<file path="src/rtl/ps2_keyboard.sv">
// rtl/ps2_keyboard.sv - PS/2 keyboard receiver with scan-code decoder and key FIFO
module ps2_keyboard #(
  parameter int          FILTER_LEN = 8,
  parameter logic [15:0] TIMEOUT    = 16'd50000,
  parameter int          DEPTH      = 4
) (
  input  logic       clk,
  input  logic       rst,
  input  logic       ps2_clk,
  input  logic       ps2_data,
  input  logic       key_get,
  output logic       key_down,
  output logic [7:0] spec_key,
  output logic       frame_err,
  output logic       overflow
);

  localparam int             FW       = $clog2(FILTER_LEN) + 1;
  localparam logic [FW-1:0]  FLT_LAST = FW'(FILTER_LEN - 1);
  localparam int             AW       = $clog2(DEPTH);
  localparam logic [AW:0]    FULL_CNT = (AW + 1)'(DEPTH);

  typedef enum logic [1:0] {F_IDLE, F_DATA, F_PARITY, F_STOP} frame_state_t;
  typedef enum logic [1:0] {D_NORM, D_EXT, D_BRK, D_EXTBRK} dec_state_t;

  // synchronizers
  logic clk_s1, clk_s2, data_s1, data_s2;

  // glitch filter
  logic [FW-1:0] flt_cnt;
  logic          fclk;
  logic          flt_flip;
  logic          fall;

  // frame receiver
  frame_state_t frame_state, frame_next;
  logic [2:0]   bit_cnt;
  logic [7:0]   shreg;
  logic         par_bit;
  logic [15:0]  tcnt;
  logic         timeout_hit;
  logic         frame_ok;
  logic         frame_bad;
  logic         rx_valid;
  logic [7:0]   rx_byte;

  // decoder
  dec_state_t dec_state, dec_next;
  logic       push;
  logic [7:0] push_code;

  // consumer handshake and FIFO
  logic          key_get_q, key_get_q2;
  logic          pop_req;
  logic [7:0]    mem [DEPTH];
  logic [AW-1:0] wr_ptr, rd_ptr;
  logic [AW:0]   count;
  logic          fifo_empty, fifo_full;
  logic          do_push, do_pop;

  // Two-flop synchronizers for both keyboard lines; idle level of the bus is 1.
  always_ff @(posedge clk or posedge rst) begin
    if (rst) begin
      clk_s1  <= 1'b1;
      clk_s2  <= 1'b1;
      data_s1 <= 1'b1;
      data_s2 <= 1'b1;
    end else begin
      clk_s1  <= ps2_clk;
      clk_s2  <= clk_s1;
      data_s1 <= ps2_data;
      data_s2 <= data_s1;
    end
  end

  // The filtered clock flips on the FILTER_LEN-th consecutive differing sample.
  assign flt_flip = (clk_s2 != fclk) && (flt_cnt == FLT_LAST);
  assign fall     = flt_flip && fclk;

  // Glitch filter: any sample equal to the current filtered level restarts the run.
  always_ff @(posedge clk or posedge rst) begin
    if (rst) begin
      fclk    <= 1'b1;
      flt_cnt <= '0;
    end else if (clk_s2 == fclk) begin
      flt_cnt <= '0;
    end else if (flt_flip) begin
      fclk    <= clk_s2;
      flt_cnt <= '0;
    end else begin
      flt_cnt <= flt_cnt + 1'b1;
    end
  end

  // A stalled frame is abandoned once TIMEOUT cycles pass without a falling edge.
  assign timeout_hit = (frame_state != F_IDLE) && !fall && (tcnt == TIMEOUT - 16'd1);

  // Frame FSM state register.
  always_ff @(posedge clk or posedge rst) begin
    if (rst) frame_state <= F_IDLE;
    else     frame_state <= frame_next;
  end

  // Frame FSM next state; the stop sample decides accept versus error.
  always_comb begin
    frame_next = frame_state;
    frame_ok   = 1'b0;
    frame_bad  = 1'b0;
    if (timeout_hit) begin
      frame_next = F_IDLE;
      frame_bad  = 1'b1;
    end else if (fall) begin
      case (frame_state)
        F_IDLE:   if (!data_s2) frame_next = F_DATA;
        F_DATA:   if (bit_cnt == 3'd7) frame_next = F_PARITY;
        F_PARITY: frame_next = F_STOP;
        F_STOP: begin
          frame_next = F_IDLE;
          if (((^shreg) ^ par_bit) && data_s2) frame_ok  = 1'b1;
          else                                 frame_bad = 1'b1;
        end
        default:  frame_next = F_IDLE;
      endcase
    end
  end

  // Frame datapath: bit shifting LSB first, parity capture and the stall timer.
  always_ff @(posedge clk or posedge rst) begin
    if (rst) begin
      bit_cnt <= 3'd0;
      shreg   <= 8'h00;
      par_bit <= 1'b0;
      tcnt    <= 16'd0;
    end else begin
      if (frame_state == F_IDLE || fall) tcnt <= 16'd0;
      else                               tcnt <= tcnt + 16'd1;
      if (fall) begin
        case (frame_state)
          F_IDLE: bit_cnt <= 3'd0;
          F_DATA: begin
            shreg   <= {data_s2, shreg[7:1]};
            bit_cnt <= bit_cnt + 3'd1;
          end
          F_PARITY: par_bit <= data_s2;
          default: ;
        endcase
      end
    end
  end

  // Accepted bytes reach the decoder one cycle after the stop sample.
  always_ff @(posedge clk or posedge rst) begin
    if (rst) begin
      rx_valid  <= 1'b0;
      rx_byte   <= 8'h00;
      frame_err <= 1'b0;
    end else begin
      rx_valid  <= frame_ok;
      rx_byte   <= shreg;
      frame_err <= frame_bad;
    end
  end

  // Decoder state register.
  always_ff @(posedge clk or posedge rst) begin
    if (rst) dec_state <= D_NORM;
    else     dec_state <= dec_next;
  end

  // Decoder: E0 prefixes extended keys, F0 marks a release whose code is swallowed.
  always_comb begin
    dec_next  = dec_state;
    push      = 1'b0;
    push_code = rx_byte;
    if (rx_valid) begin
      case (dec_state)
        D_NORM: begin
          if (rx_byte == 8'hE0)      dec_next = D_EXT;
          else if (rx_byte == 8'hF0) dec_next = D_BRK;
          else if (rx_byte != 8'hAA && rx_byte != 8'hFA) push = 1'b1;
        end
        D_EXT: begin
          if (rx_byte == 8'hF0) begin
            dec_next = D_EXTBRK;
          end else begin
            push      = 1'b1;
            push_code = rx_byte | 8'h80;
            dec_next  = D_NORM;
          end
        end
        default: dec_next = D_NORM;
      endcase
    end
  end

  // key_get is registered and edge-detected so a held request pops only once.
  always_ff @(posedge clk or posedge rst) begin
    if (rst) begin
      key_get_q  <= 1'b0;
      key_get_q2 <= 1'b0;
    end else begin
      key_get_q  <= key_get;
      key_get_q2 <= key_get_q;
    end
  end

  assign pop_req    = key_get_q && !key_get_q2;
  assign fifo_empty = (count == '0);
  assign fifo_full  = (count == FULL_CNT);
  assign do_pop     = pop_req && !fifo_empty;
  assign do_push    = push && (!fifo_full || do_pop);

  // FIFO storage; contents need no reset because count gates visibility.
  always_ff @(posedge clk) begin
    if (do_push) mem[wr_ptr] <= push_code;
  end

  // FIFO pointers, occupancy and sticky overflow flag.
  always_ff @(posedge clk or posedge rst) begin
    if (rst) begin
      wr_ptr   <= '0;
      rd_ptr   <= '0;
      count    <= '0;
      overflow <= 1'b0;
    end else begin
      if (do_push) wr_ptr <= wr_ptr + 1'b1;
      if (do_pop)  rd_ptr <= rd_ptr + 1'b1;
      case ({do_push, do_pop})
        2'b10:   count <= count + 1'b1;
        2'b01:   count <= count - 1'b1;
        default: count <= count;
      endcase
      if (push && !do_push) overflow <= 1'b1;
    end
  end

  assign key_down = !fifo_empty;
  assign spec_key = fifo_empty ? 8'h00 : mem[rd_ptr];

endmodule
</file>
<file path="config.mk">
export PLATFORM = ihp-sg13g2
export DESIGN_NAME = ps2_keyboard
export DESIGN_NICKNAME = d
export VERILOG_FILES = /design/src/rtl/ps2_keyboard.sv
export SDC_FILE = /design/constraint.sdc
export NUM_CORES = 1
export LEC_CHECK = 0
export ABC_AREA = 1
export BUFFER_PORTS_ARGS = -buffer_cell sg13g2_buf_2
export CORE_MARGIN = 20
export CORE_UTILIZATION = 46
export CTS_CLUSTER_SIZE = 6
export DETAILED_ROUTE_END_ITERATION = 10
export GPL_ROUTABILITY_DRIVEN = 1
export SLEW_MARGIN = 25
export SYNTH_ARGS = -nofsm -noshare
export SYNTH_HDL_FRONTEND = slang
export SYNTH_SLANG_ARGS = --single-unit
</file>
<file path="constraint.sdc">
create_clock -name clk -period 1.65 [get_ports clk]
set_input_delay 0.0825 -clock clk [delete_from_list [all_inputs] [get_ports clk]]
set_output_delay 0.0825 -clock clk [all_outputs]
set_load 0.05 [all_outputs]
</file>
; After elaboration in Yosys (flattened, before gate mapping)
; Memory sizes are Yosys's and may differ from the RTL's.
; Index checks and enable logic that the tools add are counted.
[word_totals]
register_bits = 61
ram_bits = 32
in_bits = 5
output_inout_bits = 11
elab_cells = 115
mem_count = 1
[op_classes]
n_addsub = 7
n_eq_ne = 19
mux = 34
n_bitwise = 2
n_reduce_logical = 31
[memory_table]
columns = memory, depth, width, read_ports, rd_clocked_by_memory_dff, write_ports, line
row1 = mem, 4, 8, 1, 0, 1, 55  ; logic [7:0] mem [DEPTH];
[op_table]
columns = operator, count
row1 = $mux W8, 4
row2 = $add A16 B1 Y16 const B, 1
row3 = $eq A16 B16 Y1 const B, 1
row4 = $eq A8 B8 Y1 const B, 2
row5 = $mux W16, 1
row6 = $ne A8 B8 Y1 const B, 2
row7 = $mux W1, 15
row8 = $mux W2, 7
row9 = $pmux W3 S2, 2
row10 = $logic_and A1 B1 Y1, 10
row11 = $reduce_and A2 Y1, 5
row12 = $ne A3 B3 Y1 const B, 3
row13 = $mux W4, 2
row14 = $pmux W2 S4, 1
row15 = $reduce_bool A2 Y1, 4
row16 = $reduce_xor A8 Y1, 1
row17 = $add A3 B1 Y3 const B, 2
row18 = $eq A2 B1 Y1 const B, 3
row19 = $eq A2 B2 Y1 const B, 3
row20 = $eq A3 B3 Y1 const B, 2
row21 = $logic_not A1 Y1, 5
row22 = $add A2 B1 Y2 const B, 2
row23 = $add A4 B1 Y4 const B, 1
row24 = $eq A4 B3 Y1 const B, 1
row25 = other kinds (11), 13

; Depth between registers and ports, before layout
; Gate-level depths: netlist (run 1).
[depth]
ltp_word = 10
ltp_mapped = 14
depth_no_buf = 12

; Worst setup path before layout (run 1)
; OpenSTA, ideal clock, no wires.
[synth_timing]
path_type = reg-to-reg
startpoint = reg count[0]
endpoint = mem mem[0][6]
setup_time_ns = 0.127
arrival_time_ns = 1.168
required_time_ns = 1.523
setup_slack_ns = 0.355
stages_incl_launch_ff = 14
path_buffers = 2
period_less_slack_ns = 1.295
cell_sequence = dfrbpq_1 nor2_2 inv_2 nor2_2 inv_4 nand3b_1 nand3_1 nand2_2 inv_2 nand3_1 buf_4 buf_8 nand2_1 o21ai_1
[synth_via]
elab_chain_cells = 7
elab_cells_between_ends = 9
cone_classes = 1 x eq/ne / 2 x mux / 6 x reduce/logical
[synth_rtl]
columns = element, line
row1 = "start, declared", 57  ; logic [AW:0] count;
row2 = "start signal, assigned", 229  ; 2'b10: count <= count + 1'b1;
row3 = "start signal, assigned", 230  ; 2'b01: count <= count - 1'b1;
row4 = "start signal, assigned", 231  ; default: count <= count;
row5 = $logic_not A3 Y1, 208  ; assign fifo_empty = (count == '0);
row6 = $logic_not A1 Y1, -
row7 = via key_down, 12  ; output logic key_down,
row8 = $logic_and A1 B1 Y1, 210  ; assign do_pop = pop_req && !fifo_empty;
row9 = $logic_or A1 B1 Y1, 211  ; assign do_push = push && (!fifo_full || do_pop);
row10 = $logic_and A1 B1 Y1, 211
row11 = $mux W1, 215  ; if (do_push) mem[wr_ptr] <= push_code;
row12 = $mux W1 (implied by the code), 215
row13 = "end, declared", 55
; The timed path passes the listed nets, and every way through them passes these cells.

; Worst setup path in the final report (run 1)
[layout_timing]
startpoint = reg fclk
endpoint = reg shreg[3]
[layout_via]
elab_chain_cells = 4
[layout_rtl]
columns = element, line
row1 = "start, declared", 31  ; logic fclk;
row2 = "start signal, assigned", 88  ; fclk <= clk_s2;
row3 = $ne A1 B1 Y1, 77  ; assign flt_flip = (clk_s2 != fclk) && (flt_cnt == FLT_LAST);
row4 = $logic_and A1 B1 Y1, 77
row5 = $logic_and A1 B1 Y1 *, 78  ; assign fall = flt_flip && fclk;
row6 = $reduce_and A2 Y1 (no line) *, -
row7 = "end signal, assigned", 141  ; shreg <= {data_s2, shreg[7:1]};
row8 = "end, declared", 38  ; logic [7:0] shreg;
; Every way passes the cells marked *; elsewhere a longest branch is shown, timed or not.
; A chain may end at the register's enable or synchronous reset.

==> metrics.txt, run 1 <==
period utilization=0.9118; critical path peak fanout=8; compound-gate portion of the synthesized area=0.08880; skew final=between 10 and 15 ps; initial antenna violation count=0; R2R Path Start=fclk$_DFFE_PP1P_; leak pwr=approximately 500 nW; Critical path origin=fclk$_DFFE_PP1P_; wire per inst=19.81 µm; antenna viol nets, final=0; Finish-stage setup viols=0; Clock Path Buffers=2; DR pass1 iterations=4; die height=169.2 µm; top-area cell type share of the netlist area=0.5931; arrival time at the worst endpoint=1720 ps; final WL=between 10 and 15 mm; Post-CTS Setup Inserts=0; Finished Cell Area=about 8500 µm²; Gate power share=0.025; Area contributors post-synth=dfrbpq_1, o21ai_1, nand2_1, inv_1, a21oi_1; placement row count=33; Vias/cell=around 5.6; Mapped Area=slightly below 8000 µm²; most frequent cells in the layout=dfrbpq_1, nand2_1, inv_1; Netlist cell types=27; Worst-Skew Late Latency=approximately 340 ps; Util after Layout=0.5318; # DRC=0; pin count of the biggest net entering global routing=17; Placed Area=about 8000 µm²; fin nets=534; switch share=0.1406; max-slew violation count=0; Worst Max-Slew Pin Slew=around 250 ps; Setup crit end kind=flip-flop; Core Area=between 15,000 and 20,000 µm²; dpl hpwl=~8.0 mm; reg2reg end=shreg[3]$_DFFE_PP0P_; GP Congestion=0.4657; max-fanout violation count=1; CTS tree=done; Data required, critical path=1870 ps; flops & latches, synth=93; commonest non-fill, non-tap cell in the layout=dfrbpq_1; Root Driver=buf_4; Die ar.=28,640 µm²; RSZ-0062 raised after global routing=false; grt ovf=0; Hold Path Class=input port to async pin; # diodes=0; status=finished, violations left; Startpoint Class=flip-flop; Total Routing Usage GR=0.05284; DR iter-0 viols=70; sequential share of the synthesized area=0.5931; setup TNS=0 ps; Clk pwr share=0.282; Cell Pwr Density=around 530 nW/µm²; r2r setup slk=150 ps; Final Critical Period=1504 ps; Yosys warnings=1; VDD IR max=roughly 6.3 mV; failing checks=max-fanout violations; Syn Area/Cell=about 17 µm²; Post-Synthesis Cells=445; Die Width=between 150 and 200 µm; clk sinks=93; Ports=16; r2r worst-path depth=10; fmax=664.7 MHz; Crit Path Class=flip-flop to flip-flop; sw power=635.5 µW; Area Overhead vs Synth=11.08%; Final Hold Viols=0; Reg clk slew, reported paths=about 40 ps; CTS Buf Count=17; tap cells=0; Synth area leader=dfrbpq_1; post-synthesis simple-gate area fraction=0.2024; first-pass GRT wire length=between 15 and 20 mm; CTS H-tree lvls=4; Reg power frac=0.693; IO buf count=15; vias in the first global route=roughly 3.1k; Fillers=864; Power Internal=slightly below 4 mW; mux cell area share after synthesis=0.01653; max cap viols=0; Initial Util=0.4787; main combinational cell family by area after synthesis=simple AND/OR/NAND/NOR gates; Slew HR=0.8998; vias after detailed routing=slightly below 3k; share of layout cells above drive strength 1=0.1038; XOR/XNOR Fraction of Synth Area=0.03212
==> kinds of logic after synthesis <==
kind of cell	count (synthesis)
xor gates and xnor gates	17
DFF	93
and+or+nand+nor	181
muxes	7
other	1
buffers and inverters	71
AOI/OAI and AO/OA	75
==> final cells by class <==
class                           count  area, µm²  area share
Sequential cell                    93       4556      0.5339
Multi-Input combinational cell    280       2611      0.3060
Clock buffer                       17      391.9     0.04593
Timing Repair Buffer               46      391.9     0.04593
Inverter                           59      333.9     0.03912
Tie cell                           32      232.2     0.02722
Clock inverter                      3      16.33    0.001914
==> layer usage <==
layer | GRT usage | up-vias | wire length, µm
Metal5 | 0 | - | 0
Metal4 | 0 | 0 | 42
Metal3 | 0.08406 | 16 | 4473
Metal2 | 0.1330 | 1282 | 5984
Metal1 | - | 1653 | -
==> per-stage QoR <==
step	power (mW)	instances	hold WS (ps)	setup slack, ps
after floorplan	3.243	476	114.7	289.2
after global placement	3.269	507	176.9	219.0
after detailed placement	3.273	507	173.7	143.4
after CTS	4.559	530	87.72	134.1
after global routing	4.666	530	75.75	5.593
final	4.519	530	82.28	145.6
==> cells in the mapped netlist, drive strengths merged <==
cell    count
a21oi      26
a22oi       1
and3        1
buf        12
dfrbpq     93
inv        59
mux2        7
nand2      65
nand2b     18
nand3      19
nand3b      1
nand4       6
nor2       37
nor2b       5
nor3       27
nor4        2
o21ai      48
tiehi       1
xnor2      13
xor2        4
==> power groups by stage <==
| stage | registers (mW) | logic [mW] | clock network (mW) |
|---|---|---|---|
| detailed placement | 3.17 | 0.107 | 0 |
| floorplan | 3.16 | 0.0796 | 0 |
| CTS | 3.13 | 0.112 | 1.31 |
| global route | 3.13 | 0.132 | 1.40 |
| global placement | 3.17 | 0.104 | 0 |
| finish | 3.13 | 0.113 | 1.27 |
==> state kept, by name (all words and copies together) (netlist names) <==
name / cells
tcnt: 16
rx_valid: 1
flt_cnt: 4
clk_s1: 1
clk_s2: 1
fclk: 1
frame_state: 2
bit_cnt: 3
wr_ptr: 2
mem: 32
rd_ptr: 2
dec_state: 2
rx_byte: 8
shreg: 8
data_s1: 1
key_get_q2: 1
par_bit: 1
overflow: 1
count: 3
frame_err: 1
key_get_q: 1
data_s2: 1
==> worst max-delay path by stage <==
stage	to	slack (ps)
floorplan	bit_cnt[0]$_DFFE_PP0P_	290
global placement	mem[3][4]$_DFFE_PP_	220
detailed placement	shreg[3]$_DFFE_PP0P_	140
CTS	shreg[3]$_DFFE_PP0P_	130
global route	shreg[0]$_DFFE_PP0P_	6
finish	shreg[3]$_DFFE_PP0P_	150
==> worst max-delay path: stages, from the launching register on <==
cell      delay [ps]
dfrbpq_1         220
xor2_1           160
inv_1            100
nor3_2           110
inv_1             60
nor2_2           110
inv_1             60
nor2_2            80
nand2_1          120
buf_1            200
mux2_1           170
==> timing repair <==
item,4_1_cts,5_1_grt
hold buffers,3,0
endpoints found under the hold margin,3,0
gates resized for setup,0,0
endpoints found under the setup margin,0,0
(Power assumes the default switching activity.)
==> run 2: changes to the inputs <==
- BUFFER_PORTS_ARGS: -buffer_cell sg13g2_buf_2 -> not set
- DONT_BUFFER_PORTS: not set -> 1
==> run 2 against run 1 <==
Compared with the run above: the flow still finishes with violations (max-fanout violations); combinational power about the same; highest routed layer unchanged; clock power about the same; final area decreased by 0.32%; worst hold slack got worse by 72 ps; register-to-register slack improved by 50 ps; critical path depth decreased by 1; via count increased by 0.71%; worst setup slack improved by 46 ps; largest power group unchanged.
==> metrics.txt, run 2 (synthesized netlist as in run 1, its figures left out) <==
tap cells=0 (unchanged); Final Critical Period=1458 ps (-46.25 ps); commonest non-fill, non-tap cell in the layout=dfrbpq_1; Vias/cell=5.650 (+1.5%); DR iter-0 viols=114 (+63%); period utilization=0.8837 (-0.02803); Metal3 wire length=4.432 mm (-0.92%); Top reg by flops=mem; DR pass1 iterations=4 (unchanged); Util after Layout=0.5301 (-0.001696); Startpoint Class=flip-flop; Worst-Skew Late Latency=330 ps (about the same); switch share=0.1396 (-0.001004); fmax=685.8 MHz (+3.2%); wire per inst=20.17 µm (+1.8%); sequential cell area=4556 µm² (unchanged); Core Area=16,050 µm² (unchanged); max cap viols=0 (unchanged); RSZ-0062 raised after global routing=false; Total Routing Usage GR=0.05322 (+0.0003824); CTS H-tree lvls=4 (unchanged); wire length on Metal4=94 µm (+120%); vias after detailed routing=2,972 (+0.71%); critical path peak fanout=8 (unchanged); first-pass GRT wire length=17.76 mm (+0.53%); Final Hold Viols=0 (unchanged); Reg clk slew, reported paths=30 ps (about the same); arrival time at the worst endpoint=1670 ps (-50 ps); Data required, critical path=1860 ps (about the same); status=finished, violations left; max-slew violation count=0 (unchanged); Cell Pwr Density=530.2 nW/µm² (+0.12%); Reg power frac=0.695 (+0.002); skew final=3.669 ps (-6.350 ps); Worst Max-Slew Pin Slew=257.5 ps (+6.186 ps); # diodes=0 (unchanged); max reg flops=32 (unchanged); Ports=16 (unchanged); antenna viol nets, final=0 (unchanged); Root Driver=buf_4; grt ovf=0 (unchanged); GP Congestion=0.4654 (about the same); CTS tree=done; Post-CTS Setup Inserts=0 (unchanged); DRT Metal2 WL=6.082 mm (+1.6%); initial antenna violation count=0 (unchanged); Die Width=169.2 µm (unchanged); fin cells=526 (-0.75%); most frequent cells in the layout=dfrbpq_1, nand2_1, inv_1; max-fanout violation count=1 (unchanged); Die ar.=28,640 µm² (unchanged); die height=169.2 µm (unchanged); failing checks=max-fanout violations; CTS Buf Count=17 (unchanged); share of layout cells above drive strength 1=0.08935 (-0.01442); area of the multi-input gates=2615 µm² (+0.14%); Power Internal=3.879 mW (about the same); leak pwr=511.9 nW (-0.69%); VDD IR max=6.022 mV (-4.7%); sw power=629.7 µW (-0.91%); IO buf count=0 (-15); # DRC=0 (unchanged); Largest regs=mem: 32 flops, tcnt: 16 flops; Placed Instances=503 (-0.79%); Setup crit end kind=flip-flop; Slew HR=0.8973 (-0.002467); vias in the first global route=3,071 (-0.098%); Fillers=869 (+0.58%); fin nets=530 (-0.75%); clk sinks=93 (unchanged); final WL=10.61 mm (+1.0%); setup TNS=0 ps (unchanged); dpl hpwl=8.041 mm (+1.1%); pin count of the biggest net entering global routing=17 (unchanged); Hold Path Class=input port to async pin; placement row count=33 (unchanged); Initial Util=0.4787 (unchanged); Area Overhead vs Synth=10.72%; Clock Path Buffers=2 (unchanged); Finish-stage setup viols=0 (unchanged); Crit Path Class=flip-flop to flip-flop; Gate power share=0.025 (about the same); Clk pwr share=0.281 (about the same)
run 2: metal layers:
| layer | vias up | GRT usage | part of all wire |
|---|---|---|---|
| Metal5 | - | 0 | 0 |
| Metal3 | 22 | 0.07918 | 0.42 |
| Metal1 | 1647 | - | - |
| Metal4 | 0 | 0 | 0.0089 |
| Metal2 | 1303 | 0.1412 | 0.57 |
run 2: cell type report:
type                    instances  area share
flip-flops and latches         93      0.5356
multi-input cells             280      0.3074
clock buffers                  17     0.04608
repair buffers                 42     0.04245
inverters                      59     0.03925
tie cells                      32     0.02730
clock inverters                 3    0.001920
run 2: repair_timing:
action / 4_1_cts / 5_1_grt
resized for setup: 0 / 1
setup endpoints to repair: 0 / 5
hold buffers: 3 / 0
endpoints found under the hold margin: 3 / 0
run 2: path summary, 6_finish.rpt:
check | start | to | slack, ps | cells after the start
max reg2reg | fclk$_DFFE_PP1P_ | tcnt[5]$_DFF_PP0_ | 190 | 9
max | fclk$_DFFE_PP1P_ | tcnt[5]$_DFF_PP0_ | 190 | 9
min | rst | overflow$_DFFE_PP0P_ | 10 | 1
max in group asynchronous | rst | bit_cnt[1]$_DFFE_PP0P_ | 1180 | 3
min in group clk | key_get | key_get_q$_DFF_PP0_ | 140 | 1
min reg2reg | data_s1$_DFF_PP1_ | data_s2$_DFF_PP1_ | 200 | 0
run 2: power groups by stage:
stage | Sequential, mW | Combinational (mW) | Clock [mW]
after global routing | 3.14 | 0.128 | 1.37
after detailed placement | 3.17 | 0.106 | 0
after global placement | 3.16 | 0.101 | 0
after CTS | 3.13 | 0.110 | 1.30
final | 3.13 | 0.111 | 1.27
after floorplan | 3.16 | 0.0796 | 0
run 2: metrics by stage:
step / hold slack [ps] / total power [mW] / setup slack (ps) / area, µm²
global route: 15.09 / 4.631 / 7.758 / 8506
CTS: 11.51 / 4.543 / 139.5 / 8502
finish: 9.998 / 4.510 / 191.8 / 8506
detailed placement: 114.9 / 3.271 / 162.1 / 8045
floorplan: 114.7 / 3.243 / 289.2 / 7907
global placement: 115.0 / 3.265 / 222.8 / 8045
run 2: worst max-delay path: stages, from the launching register on:
cell	delay [ps]
dfrbpq_1	220
xor2_1	160
inv_1	100
nor3_2	130
inv_1	70
nor2_2	110
a21oi_1	120
inv_1	160
buf_1	200
nor3_1	60
